===== src/rtl/branch_resolver_pkg.sv =====
// Shared definitions for branch_resolver: operation encodings, condition
// flag bit positions, FSM state encoding and operation decode helpers.
package branch_resolver_pkg;

  typedef enum logic [3:0] {
    OP_NONE   = 4'd0,
    OP_BEQ    = 4'd1,
    OP_BNE    = 4'd2,
    OP_BGEZ   = 4'd3,
    OP_BGEZAL = 4'd4,
    OP_BLTZ   = 4'd5,
    OP_BLTZAL = 4'd6,
    OP_BGTZ   = 4'd7,
    OP_BLEZ   = 4'd8,
    OP_J      = 4'd9,
    OP_JAL    = 4'd10,
    OP_TEQ    = 4'd11,
    OP_TNE    = 4'd12,
    OP_TSGN   = 4'd13,
    OP_TUNS   = 4'd14,
    OP_RSVD   = 4'd15
  } br_op_e;

  // Comparator flag bit positions; bit 1 carries nothing used here.
  localparam int unsigned CF_COND     = 0;
  localparam int unsigned CF_SIGNED   = 2;
  localparam int unsigned CF_UNSIGNED = 3;

  typedef enum logic [1:0] {
    ST_IDLE      = 2'd0,
    ST_DELAY     = 2'd1,
    ST_REDIRECT  = 2'd2,
    ST_TRAP_WAIT = 2'd3
  } state_e;

  // Conditional PC-relative branches (BEQ..BLEZ).
  function automatic logic is_branch(input br_op_e op);
    return (op >= OP_BEQ) && (op <= OP_BLEZ);
  endfunction

  function automatic logic is_jump(input br_op_e op);
    return (op == OP_J) || (op == OP_JAL);
  endfunction

  function automatic logic is_trap(input br_op_e op);
    return (op >= OP_TEQ) && (op <= OP_TUNS);
  endfunction

  function automatic logic is_link(input br_op_e op);
    return (op == OP_BGEZAL) || (op == OP_BLTZAL) || (op == OP_JAL);
  endfunction

  // Whether the operation's condition holds for the given comparator flags.
  function automatic logic cond_taken(input br_op_e op, input logic [3:0] flags);
    logic t;
    t = 1'b0;
    if (is_branch(op) || (op == OP_TEQ) || (op == OP_TNE)) t = flags[CF_COND];
    else if (is_jump(op))                                   t = 1'b1;
    else if (op == OP_TSGN)                                 t = flags[CF_SIGNED];
    else if (op == OP_TUNS)                                 t = flags[CF_UNSIGNED];
    return t;
  endfunction

endpackage


===== src/rtl/branch_resolver_target_calc.sv =====
// branch_target_calc: combinational branch/jump target and link value.
// All arithmetic is modulo 2^32; overflow wraps silently.
module branch_target_calc (
  input  logic [31:0] pc_i,
  input  logic [25:0] imm26_i,
  input  logic        is_jump_i,
  output logic [31:0] target_o,
  output logic [31:0] link_value_o
);

  logic [31:0] pc4;
  logic [31:0] br_off;

  // Select PC-relative or pseudo-absolute target; link is always pc+8.
  always_comb begin
    pc4          = pc_i + 32'd4;
    br_off       = {{14{imm26_i[15]}}, imm26_i[15:0], 2'b00};
    target_o     = is_jump_i ? {pc4[31:28], imm26_i, 2'b00} : (pc4 + br_off);
    link_value_o = pc_i + 32'd8;
  end

endmodule


===== src/rtl/branch_resolver.sv =====
// branch_resolver: turns comparator flags plus a decoded branch/jump/trap
// operation into a delay-slot-aware PC redirect, a link-register write and a
// trap request held under req/ack. All outputs are registered.
// Optional statistics counters are compiled in with BRANCH_RESOLVER_STATS_EN.
module branch_resolver
  import branch_resolver_pkg::*;
#(
  parameter int unsigned ADDR_W = 32
`ifdef BRANCH_RESOLVER_STATS_EN
  ,
  parameter int unsigned STAT_W = 32
`endif
) (
  input  logic              clk,
  input  logic              reset,
  input  logic              valid,
  input  logic [3:0]        brOp,
  input  logic [3:0]        condFlag,
  input  logic [ADDR_W-1:0] pc,
  input  logic [25:0]       imm26,
  input  logic              slotValid,
  input  logic              trapAck,
  output logic              ready,
  output logic              redirect,
  output logic [ADDR_W-1:0] targetPc,
  output logic              linkWrite,
  output logic [ADDR_W-1:0] linkValue,
  output logic              trapReq,
  output logic [ADDR_W-1:0] trapPc
`ifdef BRANCH_RESOLVER_STATS_EN
  ,
  output logic [STAT_W-1:0] statTaken,
  output logic [STAT_W-1:0] statNotTaken,
  output logic [STAT_W-1:0] statTraps
`endif
);

  state_e            state_q;
  logic              ready_q;
  logic              redirect_q;
  logic [ADDR_W-1:0] targetPc_q;
  logic [ADDR_W-1:0] tgt_q;
  logic              linkWrite_q;
  logic [ADDR_W-1:0] linkValue_q;
  logic              trapReq_q;
  logic [ADDR_W-1:0] trapPc_q;

  br_op_e      op;
  logic        cond;
  logic        ctrl_taken;
  logic        trap_taken;
  logic        nt_branch;
  logic        link_op;
  logic        accept;
  logic [31:0] calc_target;
  logic [31:0] calc_link;

  branch_target_calc u_calc (
    .pc_i         (pc),
    .imm26_i      (imm26),
    .is_jump_i    (is_jump(op)),
    .target_o     (calc_target),
    .link_value_o (calc_link)
  );

  // Decode the presented operation against the comparator flags.
  always_comb begin
    op         = br_op_e'(brOp);
    cond       = cond_taken(op, condFlag);
    ctrl_taken = (is_branch(op) || is_jump(op)) && cond;
    trap_taken = is_trap(op) && cond;
    nt_branch  = is_branch(op) && !cond;
    link_op    = is_link(op);
    accept     = valid && ((state_q == ST_IDLE) || (state_q == ST_DELAY));
  end

  // Control FSM with registered outputs; pulses default low every cycle.
  always_ff @(posedge clk or posedge reset) begin
    if (reset) begin
      state_q     <= ST_IDLE;
      ready_q     <= 1'b1;
      redirect_q  <= 1'b0;
      targetPc_q  <= '0;
      tgt_q       <= '0;
      linkWrite_q <= 1'b0;
      linkValue_q <= '0;
      trapReq_q   <= 1'b0;
      trapPc_q    <= '0;
    end else begin
      redirect_q  <= 1'b0;
      targetPc_q  <= '0;
      linkWrite_q <= 1'b0;
      linkValue_q <= '0;
      unique case (state_q)
        ST_IDLE, ST_DELAY: begin
          if (accept && link_op) begin
            linkWrite_q <= 1'b1;
            linkValue_q <= calc_link;
          end
          // A trap (including one in the delay slot) wins over any pending
          // redirect; a branch presented while in DELAY is ignored.
          if (accept && trap_taken) begin
            state_q   <= ST_TRAP_WAIT;
            ready_q   <= 1'b0;
            trapReq_q <= 1'b1;
            trapPc_q  <= pc;
            tgt_q     <= '0;
          end else if (state_q == ST_IDLE) begin
            if (accept && ctrl_taken) begin
              state_q <= ST_DELAY;
              tgt_q   <= calc_target;
            end
          end else if (slotValid) begin
            state_q    <= ST_REDIRECT;
            ready_q    <= 1'b0;
            redirect_q <= 1'b1;
            targetPc_q <= tgt_q;
          end
        end
        ST_REDIRECT: begin
          state_q <= ST_IDLE;
          ready_q <= 1'b1;
          tgt_q   <= '0;
        end
        ST_TRAP_WAIT: begin
          if (trapAck) begin
            state_q   <= ST_IDLE;
            ready_q   <= 1'b1;
            trapReq_q <= 1'b0;
            trapPc_q  <= '0;
          end
        end
      endcase
    end
  end

  assign ready     = ready_q;
  assign redirect  = redirect_q;
  assign targetPc  = targetPc_q;
  assign linkWrite = linkWrite_q;
  assign linkValue = linkValue_q;
  assign trapReq   = trapReq_q;
  assign trapPc    = trapPc_q;

`ifdef BRANCH_RESOLVER_STATS_EN
  logic [STAT_W-1:0] statTaken_q;
  logic [STAT_W-1:0] statNotTaken_q;
  logic [STAT_W-1:0] statTraps_q;
  logic              ev_taken;
  logic              ev_not_taken;
  logic              ev_trap;

  // Event strobes: only IDLE accepts branches; traps count in IDLE or DELAY.
  always_comb begin
    ev_taken     = accept && (state_q == ST_IDLE) && ctrl_taken;
    ev_not_taken = accept && (state_q == ST_IDLE) && nt_branch;
    ev_trap      = accept && trap_taken;
  end

  // Saturating event counters.
  always_ff @(posedge clk or posedge reset) begin
    if (reset) begin
      statTaken_q    <= '0;
      statNotTaken_q <= '0;
      statTraps_q    <= '0;
    end else begin
      if (ev_taken && (statTaken_q != '1))       statTaken_q    <= statTaken_q + STAT_W'(1);
      if (ev_not_taken && (statNotTaken_q != '1)) statNotTaken_q <= statNotTaken_q + STAT_W'(1);
      if (ev_trap && (statTraps_q != '1))        statTraps_q    <= statTraps_q + STAT_W'(1);
    end
  end

  assign statTaken    = statTaken_q;
  assign statNotTaken = statNotTaken_q;
  assign statTraps    = statTraps_q;
`else
  logic unused_nt;
  assign unused_nt = nt_branch;
`endif

endmodule


===== config.mk =====
export PLATFORM = ihp-sg13g2
export DESIGN_NAME = branch_resolver
export DESIGN_NICKNAME = d
export VERILOG_FILES = /design/src/rtl/branch_resolver_pkg.sv /design/src/rtl/branch_resolver_target_calc.sv /design/src/rtl/branch_resolver.sv
export SDC_FILE = /design/constraint.sdc
export NUM_CORES = 1
export LEC_CHECK = 0
export BUFFER_PORTS_ARGS = -buffer_cell sg13g2_buf_4
export CORE_AREA = 18 18 209 165
export DETAILED_ROUTE_END_ITERATION = 7
export DIE_AREA = 0 0 227 183
export MAX_ROUTING_LAYER = Metal4
export PLACE_DENSITY_LB_ADDON = 0.3
export SLEW_MARGIN = 5
export SYNTH_ARGS = -nofsm -noshare
export SYNTH_HDL_FRONTEND = slang
export SYNTH_SLANG_ARGS = --single-unit

===== constraint.sdc =====
create_clock -name clk -period 8.8 [get_ports clk]
set_clock_uncertainty 0.05 [all_clocks]
set_input_delay 0.88 -clock clk [delete_from_list [all_inputs] [get_ports clk]]
set_output_delay 0.88 -clock clk [all_outputs]
set_load 0.1 [all_outputs]

===== ihp-sg13g2_excerpts/config.mk =====
# Excerpt of ihp-sg13g2/config.mk
# A value set with ?= is a default, which the design's own settings replace.
export DONT_USE_CELLS += \
sg13g2_lgcp_1 \
sg13g2_sighold \
sg13g2_slgcp_1 \
sg13g2_dfrbp_2
export MIN_ROUTING_LAYER    ?= Metal2
export MAX_ROUTING_LAYER    ?= Metal5

===== ihp-sg13g2_excerpts/tech.lef =====
# Excerpt of ihp-sg13g2/lef/sg13g2_tech.lef
LAYER Metal2
  TYPE ROUTING ;
  DIRECTION VERTICAL ;
  PITCH 0.48 ;
  WIDTH 0.20 ;
END Metal2
LAYER Metal3
  TYPE ROUTING ;
  DIRECTION HORIZONTAL ;
  PITCH 0.42 ;
  WIDTH 0.20 ;
END Metal3
LAYER Metal4
  TYPE ROUTING ;
  DIRECTION VERTICAL ;
  PITCH 0.48 ;
  WIDTH 0.20 ;
END Metal4
LAYER Metal5
  TYPE ROUTING ;
  DIRECTION HORIZONTAL ;
  PITCH 0.42 ;
  WIDTH 0.20 ;
END Metal5
# Excerpt of ihp-sg13g2/lef/sg13g2_stdcell.lef
SITE CoreSite
  CLASS CORE ;
  SIZE 0.48 BY 3.78 ;
END CoreSite

===== ihp-sg13g2_excerpts/setRC.tcl =====
# Excerpt of ihp-sg13g2/setRC.tcl
# kohm/um and pF/um, for estimates until the routed wires are extracted.
set_layer_rc -layer Metal2 -resistance 2.53519E-03 -capacitance 1.69121E-04
set_layer_rc -layer Metal3 -resistance 1.54329E-03 -capacitance 1.82832E-04
set_layer_rc -layer Metal4 -resistance 6.31424E-04 -capacitance 1.66454E-04
set_layer_rc -layer Metal5 -resistance 6.84051E-04 -capacitance 8.57431E-05
set_wire_rc -signal -resistance 2.07259E-03 -capacitance 1.73072E-04
set_wire_rc -clock -resistance 2.48603E-03 -capacitance 1.44812E-04

===== ihp-sg13g2_excerpts/cells.lib =====
/* Excerpt of the cell library that the flow read, with its values unchanged. Cells: for some kinds
   of gate, the type with the most total area after synthesis of the first run. Some cells of the
   worst setup path after synthesis of the first run are included. Some of that path's arcs have
   their delay table, with only the index points near the path's slews and loads. Where several
   tables fit an arc's edges, the slowest sets its delay; tables that set no delay on this path are
   left out. The other tables are samples, cut to their first index points. Other cells, attributes
   and tables are omitted. */
/* ihp-sg13g2/lib/sg13g2_stdcell_typ_1p20V_25C.lib */
library (sg13g2_stdcell_typ_1p20V_25C) {
  delay_model : table_lookup;
  capacitive_load_unit (1,pf);
  leakage_power_unit : "1pW";
  time_unit : "1ns";
  voltage_unit : "1V";
  nom_temperature : 25;
  nom_voltage : 1.2;
  operating_conditions (sg13g2_stdcell_typ_1p20V_25C) {
    process : 1;
    temperature : 25;
    voltage : 1.2;
  }
  power_lut_template (POWER_7x7ds1) {
    variable_1 : input_transition_time;
    variable_2 : total_output_net_capacitance;
  }
  lu_table_template (TIMING_DELAY_7x7ds1) {
    variable_1 : input_net_transition;
    variable_2 : total_output_net_capacitance;
  }
  power_lut_template (passive_POWER_7x1ds1) {
    variable_1 : input_transition_time;
  }
  cell (sg13g2_a22oi_1) {
    area : 10.8486;
    pin (Y) {
      direction : "output";
      function : "!((A1*A2)+(B1*B2))";
      timing () {
        related_pin : "B1";
        timing_sense : negative_unate;
        timing_type : combinational;
        when : "(A1 * !A2)";
        cell_fall (TIMING_DELAY_7x7ds1) {
          index_1 ("0.0966, 0.174, 0.3294, 0.6408");
          index_2 ("0.001, 0.0234");
          values ( \
            "0.0650739, 0.169775", \
            "0.0807496, 0.201356", \
            "0.101953, 0.253105", \
            "0.129183, 0.333669" \
          );
        }
      }
    }
    pin (A1) {
      direction : "input";
      capacitance : 0.00310361;
    }
    pin (A2) {
      direction : "input";
      capacitance : 0.00309569;
    }
    pin (B1) {
      direction : "input";
      capacitance : 0.00303787;
    }
    pin (B2) {
      direction : "input";
      capacitance : 0.00301539;
    }
  }
  cell (sg13g2_buf_1) {
    area : 7.2576;
    pin (X) {
      direction : "output";
      function : "A";
      timing () {
        related_pin : "A";
        timing_sense : positive_unate;
        timing_type : combinational;
        cell_rise (TIMING_DELAY_7x7ds1) {
          index_1 ("0.0186, 0.0966");
          index_2 ("0.001, 0.0234");
          values ( \
            "0.0497009, 0.115315", \
            "0.0829743, 0.149228" \
          );
        }
      }
    }
    pin (A) {
      direction : "input";
      capacitance : 0.00226339;
    }
  }
  cell (sg13g2_dfrbpq_1) {
    area : 48.9888;
    cell_leakage_power : 510.516;
    pin (Q) {
      direction : "output";
      function : "IQ";
    }
    pin (CLK) {
      direction : "input";
      capacitance : 0.00276968;
      internal_power () {
        rise_power (passive_POWER_7x1ds1) {
          index_1 ("0.0186, 0.0966");
          values ( \
            "0.0110468, 0.0106605" \
          );
        }
      }
    }
    pin (D) {
      direction : "input";
      capacitance : 0.00141962;
    }
    pin (RESET_B) {
      direction : "input";
      capacitance : 0.00508666;
    }
    ff (IQ,IQN) {
      clear : "RESET_B'";
      clocked_on : "CLK";
      next_state : "D";
    }
  }
  cell (sg13g2_mux2_1) {
    area : 18.144;
    pin (X) {
      direction : "output";
      function : "(!S*A0)+(S*A1)";
      timing () {
        related_pin : "A1";
        timing_sense : positive_unate;
        timing_type : combinational;
        cell_fall (TIMING_DELAY_7x7ds1) {
          index_1 ("0.0186, 0.0966");
          index_2 ("0.001, 0.0234");
          values ( \
            "0.0969935, 0.171768", \
            "0.128675, 0.204437" \
          );
        }
      }
    }
    pin (A0) {
      direction : "input";
      capacitance : 0.00278055;
    }
    pin (A1) {
      direction : "input";
      capacitance : 0.00288461;
    }
    pin (S) {
      direction : "input";
      capacitance : 0.00505031;
    }
  }
  cell (sg13g2_nand2_1) {
    area : 7.2576;
    cell_leakage_power : 81.2456;
    pin (Y) {
      direction : "output";
      function : "!(A*B)";
    }
    pin (A) {
      direction : "input";
      capacitance : 0.00288593;
    }
    pin (B) {
      direction : "input";
      capacitance : 0.00297812;
    }
  }
  cell (sg13g2_nand4_1) {
    area : 10.8864;
    pin (Y) {
      direction : "output";
      function : "!(A*B*C*D)";
      timing () {
        related_pin : "C";
        timing_sense : negative_unate;
        timing_type : combinational;
        cell_fall (TIMING_DELAY_7x7ds1) {
          index_1 ("0.0186, 0.0966, 0.174");
          index_2 ("0.001, 0.0234");
          values ( \
            "0.0791897, 0.257114", \
            "0.10484, 0.287102", \
            "0.122763, 0.31317" \
          );
        }
      }
    }
    pin (A) {
      direction : "input";
      capacitance : 0.00287103;
    }
    pin (B) {
      direction : "input";
      capacitance : 0.00301034;
    }
    pin (C) {
      direction : "input";
      capacitance : 0.00302907;
    }
    pin (D) {
      direction : "input";
      capacitance : 0.00299934;
    }
  }
  cell (sg13g2_nor2_1) {
    area : 7.2576;
    cell_leakage_power : 82.9235;
    pin (Y) {
      direction : "output";
      function : "!(A+B)";
    }
    pin (A) {
      direction : "input";
      capacitance : 0.00304068;
    }
    pin (B) {
      direction : "input";
      capacitance : 0.00291906;
    }
  }
  cell (sg13g2_o21ai_1) {
    area : 9.072;
    cell_leakage_power : 126.64;
    pin (Y) {
      direction : "output";
      function : "!((A1+A2)*B1)";
    }
    pin (A1) {
      direction : "input";
      capacitance : 0.00337155;
    }
    pin (A2) {
      direction : "input";
      capacitance : 0.0033406;
    }
    pin (B1) {
      direction : "input";
      capacitance : 0.00320963;
    }
  }
  cell (sg13g2_or4_1) {
    area : 14.5152;
    pin (X) {
      direction : "output";
      function : "(A+B+C+D)";
      timing () {
        related_pin : "B";
        timing_sense : positive_unate;
        timing_type : combinational;
        cell_fall (TIMING_DELAY_7x7ds1) {
          index_1 ("0.0186, 0.0966");
          index_2 ("0.001, 0.0234");
          values ( \
            "0.181325, 0.268258", \
            "0.207851, 0.294941" \
          );
        }
      }
    }
    pin (A) {
      direction : "input";
      capacitance : 0.00258785;
    }
    pin (B) {
      direction : "input";
      capacitance : 0.00249715;
    }
    pin (C) {
      direction : "input";
      capacitance : 0.00246439;
    }
    pin (D) {
      direction : "input";
      capacitance : 0.00238229;
    }
  }
  cell (sg13g2_xnor2_1) {
    area : 14.5152;
    cell_leakage_power : 194.767;
    pin (Y) {
      direction : "output";
      function : "!(A^B)";
      internal_power () {
        related_pin : "B";
        rise_power (POWER_7x7ds1) {
          index_1 ("0.0186, 0.0966");
          index_2 ("0.001, 0.0234, 0.039");
          values ( \
            "0.00795466, 0.0079216, 0.00774113", \
            "0.00761747, 0.00777512, 0.00773681" \
          );
        }
      }
    }
    pin (A) {
      direction : "input";
      capacitance : 0.00562179;
    }
    pin (B) {
      direction : "input";
      capacitance : 0.00508831;
    }
  }
  cell (sg13g2_xor2_1) {
    area : 14.5152;
    pin (X) {
      direction : "output";
      function : "(A^B)";
      timing () {
        related_pin : "B";
        timing_sense : non_unate;
        timing_type : combinational;
        cell_rise (TIMING_DELAY_7x7ds1) {
          index_1 ("0.0186, 0.0966, 0.174");
          index_2 ("0.001, 0.0234");
          values ( \
            "0.0503842, 0.183117", \
            "0.0767082, 0.215298", \
            "0.0917659, 0.242442" \
          );
        }
      }
    }
    pin (A) {
      direction : "input";
      capacitance : 0.00574527;
    }
    pin (B) {
      direction : "input";
      capacitance : 0.00513561;
    }
  }
}

After elaboration in Yosys (flattened, before gate mapping)
Cells that the tools add are included.
- flip-flop bits (word level): 134
- input port bits: 71
- output and inout port bits: 100
- logic and storage cells: 96
- add/sub/neg operators: 3
- order comparisons: 4
- eq/ne operators: 19
- mux-type cells: 38
- reductions and logical operators: 23
- operators by type and width (kind ; number):
    two-way mux 32 bit ; 12
    one-hot mux 32 bit (2 select lines) ; 2
    adder 32 x 3 -> 32 bit, second input constant ; 1
    adder 32 bit ; 1
    adder 32 x 4 -> 32 bit, second input constant ; 1
    equality test 4 bit, second input constant ; 6
    two-way mux 1 bit ; 16
    != test 3 bit, second input constant ; 4
    AND reduction 3 bit ; 4
    two-way mux 2 bit ; 5
    equality test 4 x 3 -> 1 bit, second input constant ; 2
    <= comparator 4 bit, second input constant ; 2
    logical AND 1 bit ; 8
    != test 4 bit, second input constant ; 2
    logical OR 1 bit ; 7
    one-hot mux 2 bit (3 select lines) ; 1
    equality test 2 bit, second input constant ; 2
    >= comparator 4 x 1 -> 1 bit, second input constant ; 1
    >= comparator 4 bit, second input constant ; 1
    != test 2 bit, second input constant ; 2
    nonzero test 2 bit ; 2
    one-hot mux 1 bit (3 select lines) ; 1
    equality test 2 x 1 -> 1 bit, second input constant ; 1
    zero test 2 bit ; 1
    2 further kinds ; 2

Longest topological paths before layout
Gate-level depths: netlist of the first run.
- word-level depth: 11
- depth in mapped cells: 18
- depth with buffers taken out: 12

Cells and area by module
A second synthesis of the first run with hierarchy kept.
- cell total of the unflattened synthesis: 1019
- area, all modules: 15968.1 sq um
- modules (own cells, without submodules) (module ; instances ; cells an instance ; area an instance (sq um) ; seq. area each (sq um)):
    branch_resolver ; 1 ; 473 ; 9903.0 ; 6564.5
    branch_target_calc ; 1 ; 546 ; 6065.1 ; 0.0

Worst setup path before layout of the first run
Ideal clock, no wire load.
- path type: input port to flip-flop
- from: input port pc[6]
- to: register tgt_q[31]
- arrival time: 2.803 ns
- setup slack: 5.819 ns
- stages: 16
- path buffers: 4
- cells stage by stage: buf_8 -> and4_1 -> buf_1 -> buf_4 -> nand4_1 -> xor2_1 -> a22oi_1 -> a221oi_1 -> o21ai_1 -> a21oi_2 -> o21ai_1 -> buf_2 -> or4_1 -> mux2_1 -> xnor2_1 -> o21ai_1
- cells in the longest elaborated chain, start to end: 7
- RTL lines (item ; RTL line ; source):
    start, declared ; branch_resolver.sv:19 ; input logic [ADDR_W-1:0] pc,
    adder 32 x 3 -> 32 bit * ; branch_resolver_target_calc.sv:16 ; pc4 = pc_i + 32'd4;
    adder 32 bit ; branch_resolver_target_calc.sv:18 ; target_o = is_jump_i ? {pc4[31:28], imm26_i, 2'b00} : (pc4 + br_off);
    two-way mux 32 bit * ; branch_resolver_target_calc.sv:18 ;
    two-way mux 32 bit * ; branch_resolver.sv:109 ; if (accept && ctrl_taken) begin
    two-way mux 32 bit * ; branch_resolver.sv:108 ; end else if (state_q == ST_IDLE) begin
    two-way mux 32 bit * ; branch_resolver.sv:102 ; if (accept && trap_taken) begin
    one-hot mux 32 bit (2 select lines) * ; branch_resolver.sv:94 ; unique case (state_q)
    end signal, assigned ; branch_resolver.sv:111 ; tgt_q <= calc_target;
    end, declared ; branch_resolver.sv:42 ; logic [ADDR_W-1:0] tgt_q;
Mark *: on every way between the ends. The rest lies on a longest branch, timed or not. The select of a mux whose other input is x is not followed.
A chain may end at the register's enable or synchronous reset.

Final worst setup path of the first run
- from: input port pc[5]
- to: register tgt_q[31]
The elaborated chain is that of the path after synthesis.

Cells and area after synthesis of the first run, for the excerpt's cell types
- instances and area (cell ; number ; total area (sq um)):
    dfrbpq_1 ; 134 ; 6564.5
    xnor2_1 ; 70 ; 1016.1
    o21ai_1 ; 100 ; 907.2
    nand2_1 ; 124 ; 899.9
    nor2_1 ; 94 ; 682.2
    buf_1 ; 77 ; 558.8
    xor2_1 ; 28 ; 406.4
    a22oi_1 ; 20 ; 217.0
    nand4_1 ; 19 ; 206.8
    mux2_1 ; 6 ; 108.9
    or4_1 ; 6 ; 87.1
    other types (22) ; 330 ; 3229.6
    all cells ; 1008 ; 14884.6

Slew, load and delay along the worst setup path after synthesis of the first run
Ideal clock, no wire load.
- path type: input port to flip-flop
- arrival at the input port: 0.8800 ns
- arcs (cell ; arc ; edge in and out ; slew at the input (ns) ; fanout ; load (pF) ; cell delay (ns) ; arrival at the output (ns)):
    buf_8 ; A -> X ; rise -> rise ; 0.0000 ; 8 ; 0.0291 ; 0.0578 ; 0.9378
    and4_1 ; D -> X ; rise -> rise ; 0.0271 ; 1 ; 0.0023 ; 0.1475 ; 1.0853
    buf_1 ; A -> X ; rise -> rise ; 0.0362 ; 3 ; 0.0101 ; 0.0839 ; 1.1692
    buf_4 ; A -> X ; rise -> rise ; 0.0514 ; 10 ; 0.0349 ; 0.1163 ; 1.2855
    nand4_1 ; C -> Y ; rise -> fall ; 0.0523 ; 2 ; 0.0101 ; 0.1635 ; 1.4490
    xor2_1 ; B -> X ; fall -> rise ; 0.1509 ; 6 ; 0.0204 ; 0.2146 ; 1.6635
    a22oi_1 ; B1 -> Y ; rise -> fall ; 0.1955 ; 1 ; 0.0029 ; 0.0945 ; 1.7580
    a221oi_1 ; B1 -> Y ; fall -> rise ; 0.0678 ; 2 ; 0.0058 ; 0.1553 ; 1.9133
    o21ai_1 ; A1 -> Y ; rise -> fall ; 0.1415 ; 1 ; 0.0055 ; 0.1052 ; 2.0185
    a21oi_2 ; B1 -> Y ; fall -> rise ; 0.0649 ; 5 ; 0.0176 ; 0.1071 ; 2.1256
    o21ai_1 ; A1 -> Y ; rise -> fall ; 0.1033 ; 1 ; 0.0026 ; 0.0820 ; 2.2076
    buf_2 ; A -> X ; fall -> fall ; 0.0444 ; 6 ; 0.0215 ; 0.1008 ; 2.3084
    or4_1 ; B -> X ; fall -> fall ; 0.0461 ; 2 ; 0.0057 ; 0.2089 ; 2.5173
    mux2_1 ; A1 -> X ; fall -> fall ; 0.0507 ; 1 ; 0.0051 ; 0.1237 ; 2.6410
    xnor2_1 ; B -> Y ; fall -> fall ; 0.0430 ; 1 ; 0.0032 ; 0.0908 ; 2.7318
    o21ai_1 ; A2 -> Y ; fall -> rise ; 0.0441 ; 1 ; 0.0014 ; 0.0710 ; 2.8028
- arrival time: 2.8028 ns
- data required time: 8.6217 ns
- setup slack: 5.8188 ns

==> run_results.csv, run 1 <==
group,metric,value,unit
worst_setup_path,critPathRequiredTime,8.99,ns
timing,drv_slew,0,
die,tap-cell-count,0,
global_routing,metal4_usage,0.06353,%
timing,fin_crit,3.609,ns
final_layout,drive_gt1_share,18.41,%
placement,place.gp.congestion,0.6682,
die,num_io_pins,171,
run_status,violations,"fanout limit",
global_routing,grt_max_degree,17,
clock_network,cts_resized,0,
global_routing,grt_pass1_wl,52.24,mm
clock_network,hold_buffers,0,
detailed_routing,vias_per_cell,6.152,
clock_network,cts_tree,"built",
global_routing,grt_pass1_vias,7769,
synth,ys_ff_latch,134,
global_routing,antenna_found_initial,0,
clock_network,clockBufferDepth,3,
timing,rsz0062_at_grt,"no",
clock_network,clock_latency,0.38,ns
worst_setup_path,reg2reg_depth,10,
timing,fanout_violations,1,
clock_network,htreeDepth,5,
die,die_h,183,um
worst_setup_path,r2r_end,"targetPc[2]",
worst_setup_path,critical_path_arrival,3.80,ns
clock_network,numCtsBuffers,49,
synth,ys_seq_area_share,44.10,%
synth,syn_avg_cell_area,14.77,um^2
final_layout,fin_area,0.01871,mm^2
final_layout,syn_to_final_growth,25.67,%
global_routing,grtUsageTotal,15.03,%
power,p_leak,681.0,nW
final_layout,fillers,1316,
worst_setup_path,worstSetupPathType,"in2reg",
placement,place_hpwl,26.75,mm
final_layout,register_area,0.006565,mm^2
synth,synth_area,0.01489,mm^2
timing,hold_violations,0,
worst_setup_path,crit_path_max_incr_delay,0.39,ns
die,core,0.02737,mm^2
clock_network,cts-root-buf,"buf_8",
worst_setup_path,worst_path_most_repeated_cell,"o21ai_1",
min_path,worstHoldStart,"tgt_q[15]",
worst_setup_path,crit_family,"simple AND/OR/NAND/NOR gates",
worst_setup_path,setup.worst_path.end_class,"register",
placement,port_buffers,169,
worst_setup_path,worstSetupStartpointType,"primary input",
synth,syn_nets,1079,
clock_network,postCtsSetupBuffers,0,
die,fp.dieW,227,um
detailed_routing,wire_per_inst,27.65,um
detailed_routing,drc,0,
worst_setup_path,slowest_stage,"nand4_1",
global_routing,grt-ovfl-total,0,
synth,syn_inst,1008,
timing,post-route-period-util,41.01,%
worst_setup_path,path_cells,"buf_4 -> buf_1 -> and4_1 -> nand4_1 -> nor4_1 -> nand3_1 -> nor2_1 -> o21ai_1 -> a22oi_1 -> o21ai_1 -> or4_1 -> mux2_1 -> xnor2_1 -> o21ai_1",
min_path,hp-class,"reg2reg",
die,num_rows,38,
min_path,hold_depth,1,
final_layout,multi_input_area,0.007330,mm^2
worst_setup_path,critPathBufInv,2,
synth,yosysWarningCount,1,
run_status,status,"finished with violations",
timing,worst_pin_slew,0.3905,ns
detailed_routing,ant_nets,0,
global_routing,grt.busiest_layer,"Metal2",
worst_setup_path,r2r-start,"state_q[1]",
timing,slew_headroom,84.43,%
die,start_util,54.38,%
worst_setup_path,worstPathMaxFanout,8,
detailed_routing,finalWirelength,33.79,mm
synth,synth_cell_types,33,
power,powerDensity,129.2,mW/mm^2
worst_setup_path,r2r_slack,6.88,ns
detailed_routing,dr.pass1.iters,4,
min_path,holdPathEnd,"targetPc[15]",
final_layout,num_antenna_cells,0,
clock_network,cts.reportedPaths.clkPinSlew,0.02,ns
die,dieArea,0.04154,mm^2
detailed_routing,vias,7518,
final_layout,final_nets,1289,
timing,fmax,277.1,MHz
global_routing,grtUsagemetal3,18.98,%
clock_network,clock_sinks,134,
placement,placed_cell_area,0.01717,mm^2
detailed_routing,first_iter_violations,501,
timing,fin_tns_setup,0,ns
job,drv_cap,0,
timing,setup_viol,0,
global_routing,grt_util_metal2,24.92,%
power,peakVddDrop,0.001942,V
## logic make-up (layout without fill, tap and decap cells)
| logic type | Yosys count | in the layout | share of synthesized area, % |
|---|---|---|---|
| compound gates | 181 | 181 | 11.87 |
| flops | 134 | 134 | 44.10 |
| buf+inv | 131 | 345 | 6.656 |
| xor+xnor | 98 | 98 | 9.557 |
| simple gates | 458 | 458 | 27.09 |
| mux | 6 | 6 | 0.7314 |
## layer usage
metal,routed length [um],vias up
Metal5,0,-
Metal4,1006,0
Metal3,16490,195
Metal2,16290,3428
Metal1,-,3895
## worst max-delay path by stage
stage	from	end	slack (ns)	depth (start not counted)
after floorplan	reset	linkValue[0]	5.37	1
after global placement	pc[5]	tgt_q[31]	4.96	14
after detailed placement	pc[5]	tgt_q[31]	4.92	14
after CTS	pc[5]	tgt_q[31]	5.31	14
after global routing	pc[6]	tgt_q[31]	5.01	15
final	pc[5]	tgt_q[31]	5.19	14
## state kept, by name, indices dropped and copies added, names as in the netlist
name       cells
trapPc        32
linkValue     32
state_q        2
redirect       1
linkWrite      1
ready          1
trapReq        1
tgt_q         32
targetPc      32
## through the flow
stage                     power (mW)  setup slack (ns)  instances  utilization, %  hold WS [ns]
after floorplan                1.481             5.373       1008               -        0.2045
after global placement         1.646             4.957       1167           62.73        0.2099
after global routing           2.498             5.010       1222           68.34        0.2195
after CTS                      2.427             5.314       1222           68.34        0.2035
after detailed placement       1.658             4.924       1167           62.73        0.2117
final                          2.418             5.191       1222           68.34        0.2127
## layout make-up
cell class              count  area share, %
repair buffers            259          16.61
flip-flops and latches    134          35.09
clock buffers              49          8.041
inverters                  31         0.9020
multi-input cells         743          39.19
clock inverters             6         0.1746
## cell usage after synthesis, drive strengths merged
library cell,count,area [um^2]
and3,13,165.1
or4,6,87.09
nor4,12,163.3
nand2,125,910.8
a221oi,7,101.6
nand3,49,444.5
and4,8,116.1
nor2b,14,127.0
xor2,28,406.4
nor2,94,682.2
or3,6,76.20
xnor2,70,1016
or2,8,72.58
a22oi,20,217.0
nand3b,8,101.6
inv,31,168.7
and2,59,535.2
a21o,11,139.7
o21ai,100,907.2
nor3,24,225.0
dfrbpq,134,6564
nand2b,13,117.9
mux2,6,108.9
a21oi,43,401.0
nand4,19,206.8
buf,100,821.9
## layout by cell type, fill, tap and decap left out, drive strengths merged, types with 12 or more instances in the layout
cell type  count
a21oi         43
a22oi         20
and2          59
and3          13
buf          308
dfrbpq       134
inv           37
nand2        125
nand2b        13
nand3         49
nand4         19
nor2          94
nor2b         14
nor3          24
nor4          12
o21ai        100
xnor2         70
xor2          28
## where the power goes
group          total, mW  switching, mW  internal [mW]
clock              0.768          0.227          0.540
combinational      0.596          0.425          0.171
sequential          1.05         0.0465           1.01
total               2.42          0.699           1.72
(Power assumes the default switching activity.)
==> inputs of run 2 (changes only) <==
--- a/config.mk
+++ b/config.mk
@@ -6,9 +6,9 @@
 export NUM_CORES = 1
 export LEC_CHECK = 0
 export BUFFER_PORTS_ARGS = -buffer_cell sg13g2_buf_4
-export CORE_AREA = 18 18 209 165
+export CORE_AREA = 18 18 217 170
 export DETAILED_ROUTE_END_ITERATION = 7
-export DIE_AREA = 0 0 227 183
+export DIE_AREA = 0 0 235 188
 export MAX_ROUTING_LAYER = Metal4
 export PLACE_DENSITY_LB_ADDON = 0.3
 export SLEW_MARGIN = 5
==> constraint.sdc (replaced) <==
create_clock -name clk -period 3.11 [get_ports clk]
set_clock_uncertainty 0.05 [all_clocks]
set_input_delay 0.311 -clock clk [delete_from_list [all_inputs] [get_ports clk]]
set_output_delay 0.311 -clock clk [all_outputs]
set_load 0.1 [all_outputs]
==> run_results.csv, run 2 (same netlist as run 1, synthesis figures left out) <==
group,metric,value,unit
worst_setup_path,path_cells,"buf_4 -> nand4_1 -> buf_1 -> nor4_2 -> xnor2_1 -> and2_1 -> nor4_1 -> inv_1 -> a21oi_1 -> nand3_1 -> a21oi_1 -> a221oi_1 -> mux2_1 -> o21ai_1",
die,tap-cell-count,0,
die,core,0.02930,mm^2
worst_setup_path,worstSetupPathType,"in2reg",
timing,hold_violations,0,
final_layout,final_cell_mix,"169 x buf_4, 134 x dfrbpq_1, 124 x nand2_1",
placement,port_buffers,169,
timing,setup_viol,0,
timing,fin_tns_setup,0,ns
worst_setup_path,critPathRequiredTime,3.30,ns
clock_network,postCtsSetupBuffers,0,
run_status,status,"finished with violations",
timing,slew_headroom,75.82,%
detailed_routing,vias,7445,
final_layout,utilization,64.22,%
die,dieArea,0.04418,mm^2
placement,place.gp.congestion,0.6682,
global_routing,antenna_found_initial,0,
worst_setup_path,r2r-start,"state_q[1]",
timing,fmax,386.2,MHz
clock_network,numCtsBuffers,49,
final_layout,fillers,1498,
global_routing,grt_pass1_vias,7892,
worst_setup_path,worstPathMaxFanout,8,
timing,worst_pin_slew,0.6062,ns
timing,fin_crit,2.590,ns
power,p_leak,793.9,nW
worst_setup_path,slowest_stage,"nand4_1",
min_path,hold_depth,2,
min_path,worstHoldStart,"pc[0]",
final_layout,fin_area,0.01881,mm^2
final_layout,final_nets,1303,
worst_setup_path,worst_path_most_repeated_cell,"a21oi_1",
min_path,holdPathEnd,"linkValue[0]",
detailed_routing,drc,0,
global_routing,grt-ovfl-total,0,
die,num_rows,39,
die,start_util,50.81,%
detailed_routing,ant_nets,0,
detailed_routing,first_iter_violations,391,
worst_setup_path,r2r_end,"trapPc[18]",
placement,placed_cell_area,0.01728,mm^2
run_status,violations,"fanout limit",
clock_network,cts.reportedPaths.clkPinSlew,0.03,ns
final_layout,drive_gt1_share,18.45,%
clock_network,htreeDepth,5,
clock_network,clockBufferDepth,3,
job,drv_cap,0,
placement,place_hpwl,26.84,mm
timing,post-route-period-util,83.27,%
worst_setup_path,critical_path_arrival,2.78,ns
final_layout,syn_to_final_growth,26.39,%
global_routing,grt_max_degree,17,
power,peakVddDrop,0.008833,V
placement,place_inst,1181,
min_path,hp-class,"in2reg",
worst_setup_path,crit_path_max_incr_delay,0.28,ns
die,die_h,188,um
die,num_io_pins,171,
die,fp.dieW,235,um
detailed_routing,vias_per_cell,6.023,
timing,drv_slew,0,
timing,fanout_violations,1,
global_routing,grt_pass1_wl,52.21,mm
clock_network,cts_tree,"built",
worst_setup_path,r2r_slack,1.37,ns
worst_setup_path,reg2reg_depth,9,
detailed_routing,wire_per_inst,27.10,um
global_routing,grtUsageTotal,13.92,%
clock_network,hold_buffers,0,
power,powerDensity,363.3,mW/mm^2
worst_setup_path,setup.worst_path.end_class,"register",
final_layout,num_antenna_cells,0,
worst_setup_path,worstSetupStartpointType,"primary input",
detailed_routing,dr.pass1.iters,5,
clock_network,cts_resized,0,
detailed_routing,finalWirelength,33.50,mm
final_layout,layout_commonest_cell,"buf_4",
clock_network,cts-root-buf,"buf_8",
final_layout,layoutNonFillerInstCount,1236,
clock_network,clock_sinks,134,
clock_network,clock_latency,0.37,ns
timing,rsz0062_at_grt,"no",
run 2: cell count changes in the layout (fill, tap and decap cells not counted):
cell   change
buf_2      +3
buf_1     +11
run 2: critical path, delay by kind of cell:
family | cells | cell delay [ns]
mux | 1 | 0.17
simple gates | 5 | 1.05
compound gates | 4 | 0.62
buf+inv | 3 | 0.38
xor+xnor | 1 | 0.24
run 2: worst max path at each step:
| stage | depth (start not counted) | to | slack [ns] | startpoint |
|---|---|---|---|---|
| global route | 14 | tgt_q[24] | 0.31 | pc[6] |
| CTS | 14 | tgt_q[24] | 0.58 | pc[6] |
| finish | 14 | tgt_q[24] | 0.52 | pc[6] |
| global placement | 15 | tgt_q[31] | 0.27 | pc[6] |
| detailed placement | 15 | tgt_q[31] | 0.21 | pc[6] |
| floorplan | 1 | linkValue[0] | 0.25 | reset |
run 2: layout make-up:
class | count | area (um^2) | share of cell area (%)
Clock inverter | 6 | 32.66 | 0.1736
Timing Repair Buffer | 273 | 3213 | 17.08
Sequential cell | 134 | 6565 | 34.89
Clock buffer | 49 | 1504 | 7.995
Inverter | 31 | 168.7 | 0.8969
Multi-Input combinational cell | 743 | 7330 | 38.96
run 2: stage by stage:
| step | hold WS [ns] | setup slack (ns) | total power, mW |
|---|---|---|---|
| after floorplan | 0.2045 | 0.2520 | 4.192 |
| after global placement | 0.2100 | 0.2696 | 4.659 |
| after detailed placement | 0.2140 | 0.2132 | 4.684 |
| after CTS | 0.01422 | 0.5817 | 6.865 |
| after global routing | 0.0002835 | 0.3077 | 7.070 |
| final | 0.04619 | 0.5204 | 6.836 |
run 2: layer usage:
layer | vias to the layer above | track usage, % | routed length, um
Metal1 | 3934 | - | -
Metal2 | 3391 | 22.38 | 16230
Metal3 | 120 | 18.28 | 16670
Metal4 | 0 | 0 | 592
Metal5 | - | - | 0
run 2: power breakdown:
group	switching (mW)	internal [mW]	total, mW
Combinational	1.19	0.485	1.68
Clock	0.646	1.53	2.18
Sequential	0.131	2.85	2.98
==> inputs of run 3 (changes only) <==
--- a/config.mk
+++ b/config.mk
@@ -6,9 +6,9 @@
 export NUM_CORES = 1
 export LEC_CHECK = 0
 export BUFFER_PORTS_ARGS = -buffer_cell sg13g2_buf_4
-export CORE_AREA = 18 18 217 170
+export CORE_AREA = 18 18 209 165
 export DETAILED_ROUTE_END_ITERATION = 7
-export DIE_AREA = 0 0 235 188
+export DIE_AREA = 0 0 227 183
 export MAX_ROUTING_LAYER = Metal4
 export PLACE_DENSITY_LB_ADDON = 0.3
 export SLEW_MARGIN = 5
==> constraint.sdc (replaced) <==
create_clock -name clk -period 2.46 [get_ports clk]
set_clock_uncertainty 0.05 [all_clocks]
set_input_delay 0.246 -clock clk [delete_from_list [all_inputs] [get_ports clk]]
set_output_delay 0.246 -clock clk [all_outputs]
set_load 0.1 [all_outputs]
==> run_results.csv, run 3 (same netlist as run 1, synthesis figures left out) <==
group,metric,value,unit
global_routing,antenna_found_initial,0,
job,drv_cap,0,
detailed_routing,wire_per_inst,26.29,um
clock_network,clock_sinks,134,
global_routing,grt_pass1_vias,8114,
detailed_routing,dr.pass1.iters,5,
detailed_routing,finalWirelength,34.34,mm
detailed_routing,ant_nets,0,
global_routing,grtUsageTotal,15.15,%
detailed_routing,first_iter_violations,478,
placement,place.gp.congestion,0.6681,
clock_network,cts-root-buf,"buf_8",
power,powerDensity,445.4,mW/mm^2
detailed_routing,drc,0,
global_routing,grt_max_degree,17,
detailed_routing,vias_per_cell,6.011,
die,die_h,183,um
timing,setup_viol,0,
final_layout,layout_commonest_cell,"buf_4",
timing,fin_crit,2.200,ns
timing,drv_slew,0,
placement,place_inst,1232,
power,p_leak,636.4,nW
worst_setup_path,worstSetupStartpointType,"primary input",
global_routing,grt.busiest_layer,"Metal2",
power,switching_share,28.91,%
global_routing,grtUsagemetal3,19.63,%
clock_network,clock_latency,0.37,ns
final_layout,layoutNonFillerInstCount,1306,
die,start_util,54.38,%
timing,fmax,454.5,MHz
global_routing,grt_util_metal2,24.36,%
power,p_int,6.181,mW
timing,worst_pin_slew,0.3317,ns
power,p_sw,2.513,mW
timing,fanout_violations,1,
power,p_seq_share,43.3,%
final_layout,drive_gt1_share,17.76,%
die,num_io_pins,171,
final_layout,final_cell_mix,"170 x buf_4, 149 x buf_1, 134 x dfrbpq_1",
power,power.clock.fraction,31.6,%
die,dieArea,0.04154,mm^2
run_status,violations,"fanout limit",
die,fp.dieW,227,um
global_routing,grt_pass1_wl,53.11,mm
worst_setup_path,critical_path_arrival,2.39,ns
clock_network,postCtsSetupBuffers,0,
final_layout,syn_to_final_growth,31.14,%
timing,post-route-period-util,89.43,%
global_routing,grt-ovfl-total,0,
final_layout,final_nets,1373,
placement,port_buffers,169,
worst_setup_path,r2r_slack,0.66,ns
global_routing,metal4_usage,0.1800,%
die,num_rows,38,
clock_network,numCtsBuffers,49,
clock_network,htreeDepth,5,
worst_setup_path,worstSetupPathType,"in2reg",
die,tap-cell-count,0,
clock_network,cts_tree,"built",
final_layout,num_antenna_cells,0,
power,pwr-share-comb,25.0,%
worst_setup_path,setup.worst_path.end_class,"register",
run_status,status,"finished with violations",
detailed_routing,vias,7851,
timing,hold_violations,0,
power,peakVddDrop,0.01108,V
worst_setup_path,critPathRequiredTime,2.65,ns
timing,slew_headroom,86.77,%
min_path,hp-class,"in2reg",
clock_network,cts.reportedPaths.clkPinSlew,0.03,ns
die,core,0.02737,mm^2
placement,place_hpwl,27.17,mm
timing,hold_ws,0.02655,ns
timing,rsz0062_at_grt,"no",
clock_network,clockBufferDepth,3,
worst_setup_path,worstPathMaxFanout,7,
==> run 3: cell types whose count changed in the layout (fill, tap and decap cells not counted) <==
cell,previous run,this run
buf_2,3,4
buf_8,33,34
inv_1,37,36
buf_4,169,170
buf_1,101,149
inv_2,0,1
dlygate4sd3_1,0,19
==> run 3: worst max-delay path, cell delays in order <==
cell	delay (ns)
dlygate4sd3_1	0.35
buf_4	0.12
nand3_1	0.09
or2_1	0.14
nor4_1	0.14
buf_1	0.17
nand3_1	0.14
nor2_1	0.12
o21ai_1	0.09
a22oi_1	0.10
o21ai_1	0.11
or4_1	0.23
mux2_1	0.13
xnor2_1	0.13
o21ai_1	0.10
==> run 3: per-layer routing <==
layer   routed length (um)  vias to the layer above
Metal5                   0                        -
Metal4                 985                        0
Metal3               17130                      190
Metal2               16220                     3599
Metal1                   -                     4062
==> run 3: power by group through the flow <==
stage	registers [mW]	clock network, mW	logic (mW)
6_report	3.77	2.75	2.18
5_1_grt	3.80	2.88	2.30
4_1_cts	3.77	2.76	2.17
3_5_place_dp	3.79	0	2.16
3_3_place_gp	3.78	0	2.13
2_1_floorplan	4.67	0	0.618
==> run 3: final timing paths <==
check / endpoint / depth (start not counted) / start
max: tgt_q[31] / 15 / pc[20]
min: trapPc[14] / 3 / pc[14]
max reg2reg: trapPc[15] / 9 / state_q[1]
min reg2reg: targetPc[1] / 1 / tgt_q[1]
max in group asynchronous: tgt_q[15] / 5 / reset
min in group asynchronous: linkValue[0] / 2 / reset
==> run 3: area by class of cell <==
| cell class | instances | area [um^2] |
|---|---|---|
| fillers | 1331 | 7851 |
| repair buffers | 343 | 3919 |
| clock buffers | 49 | 1504 |
| clock inverters | 6 | 32.66 |
| multi-input cells | 743 | 7330 |
| inverters | 31 | 170.6 |
| flip-flops and latches | 134 | 6565 |
==> run 3: metrics by stage <==
stage | utilization [%] | setup slack, ns | total power, mW | setup TNS (ns) | instance area [um^2]
3_3_place_gp | 64.57 | 0.005851 | 5.910 | 0 | 17670
5_1_grt | 71.32 | 0.1722 | 8.990 | 0 | 19520
4_1_cts | 70.66 | 0.3057 | 8.707 | 0 | 19340
2_1_floorplan | - | 0.1129 | 5.287 | 0 | 14890
6_report | 71.32 | 0.2599 | 8.695 | 0 | 19520
3_5_place_dp | 64.57 | -0.01011 | 5.947 | -0.01952 | 17670
==> run 3: timing repair <==
action,4_1_cts,5_1_grt
hold endpoints to repair,10,14
gates resized for setup,0,0
hold buffers,8,11
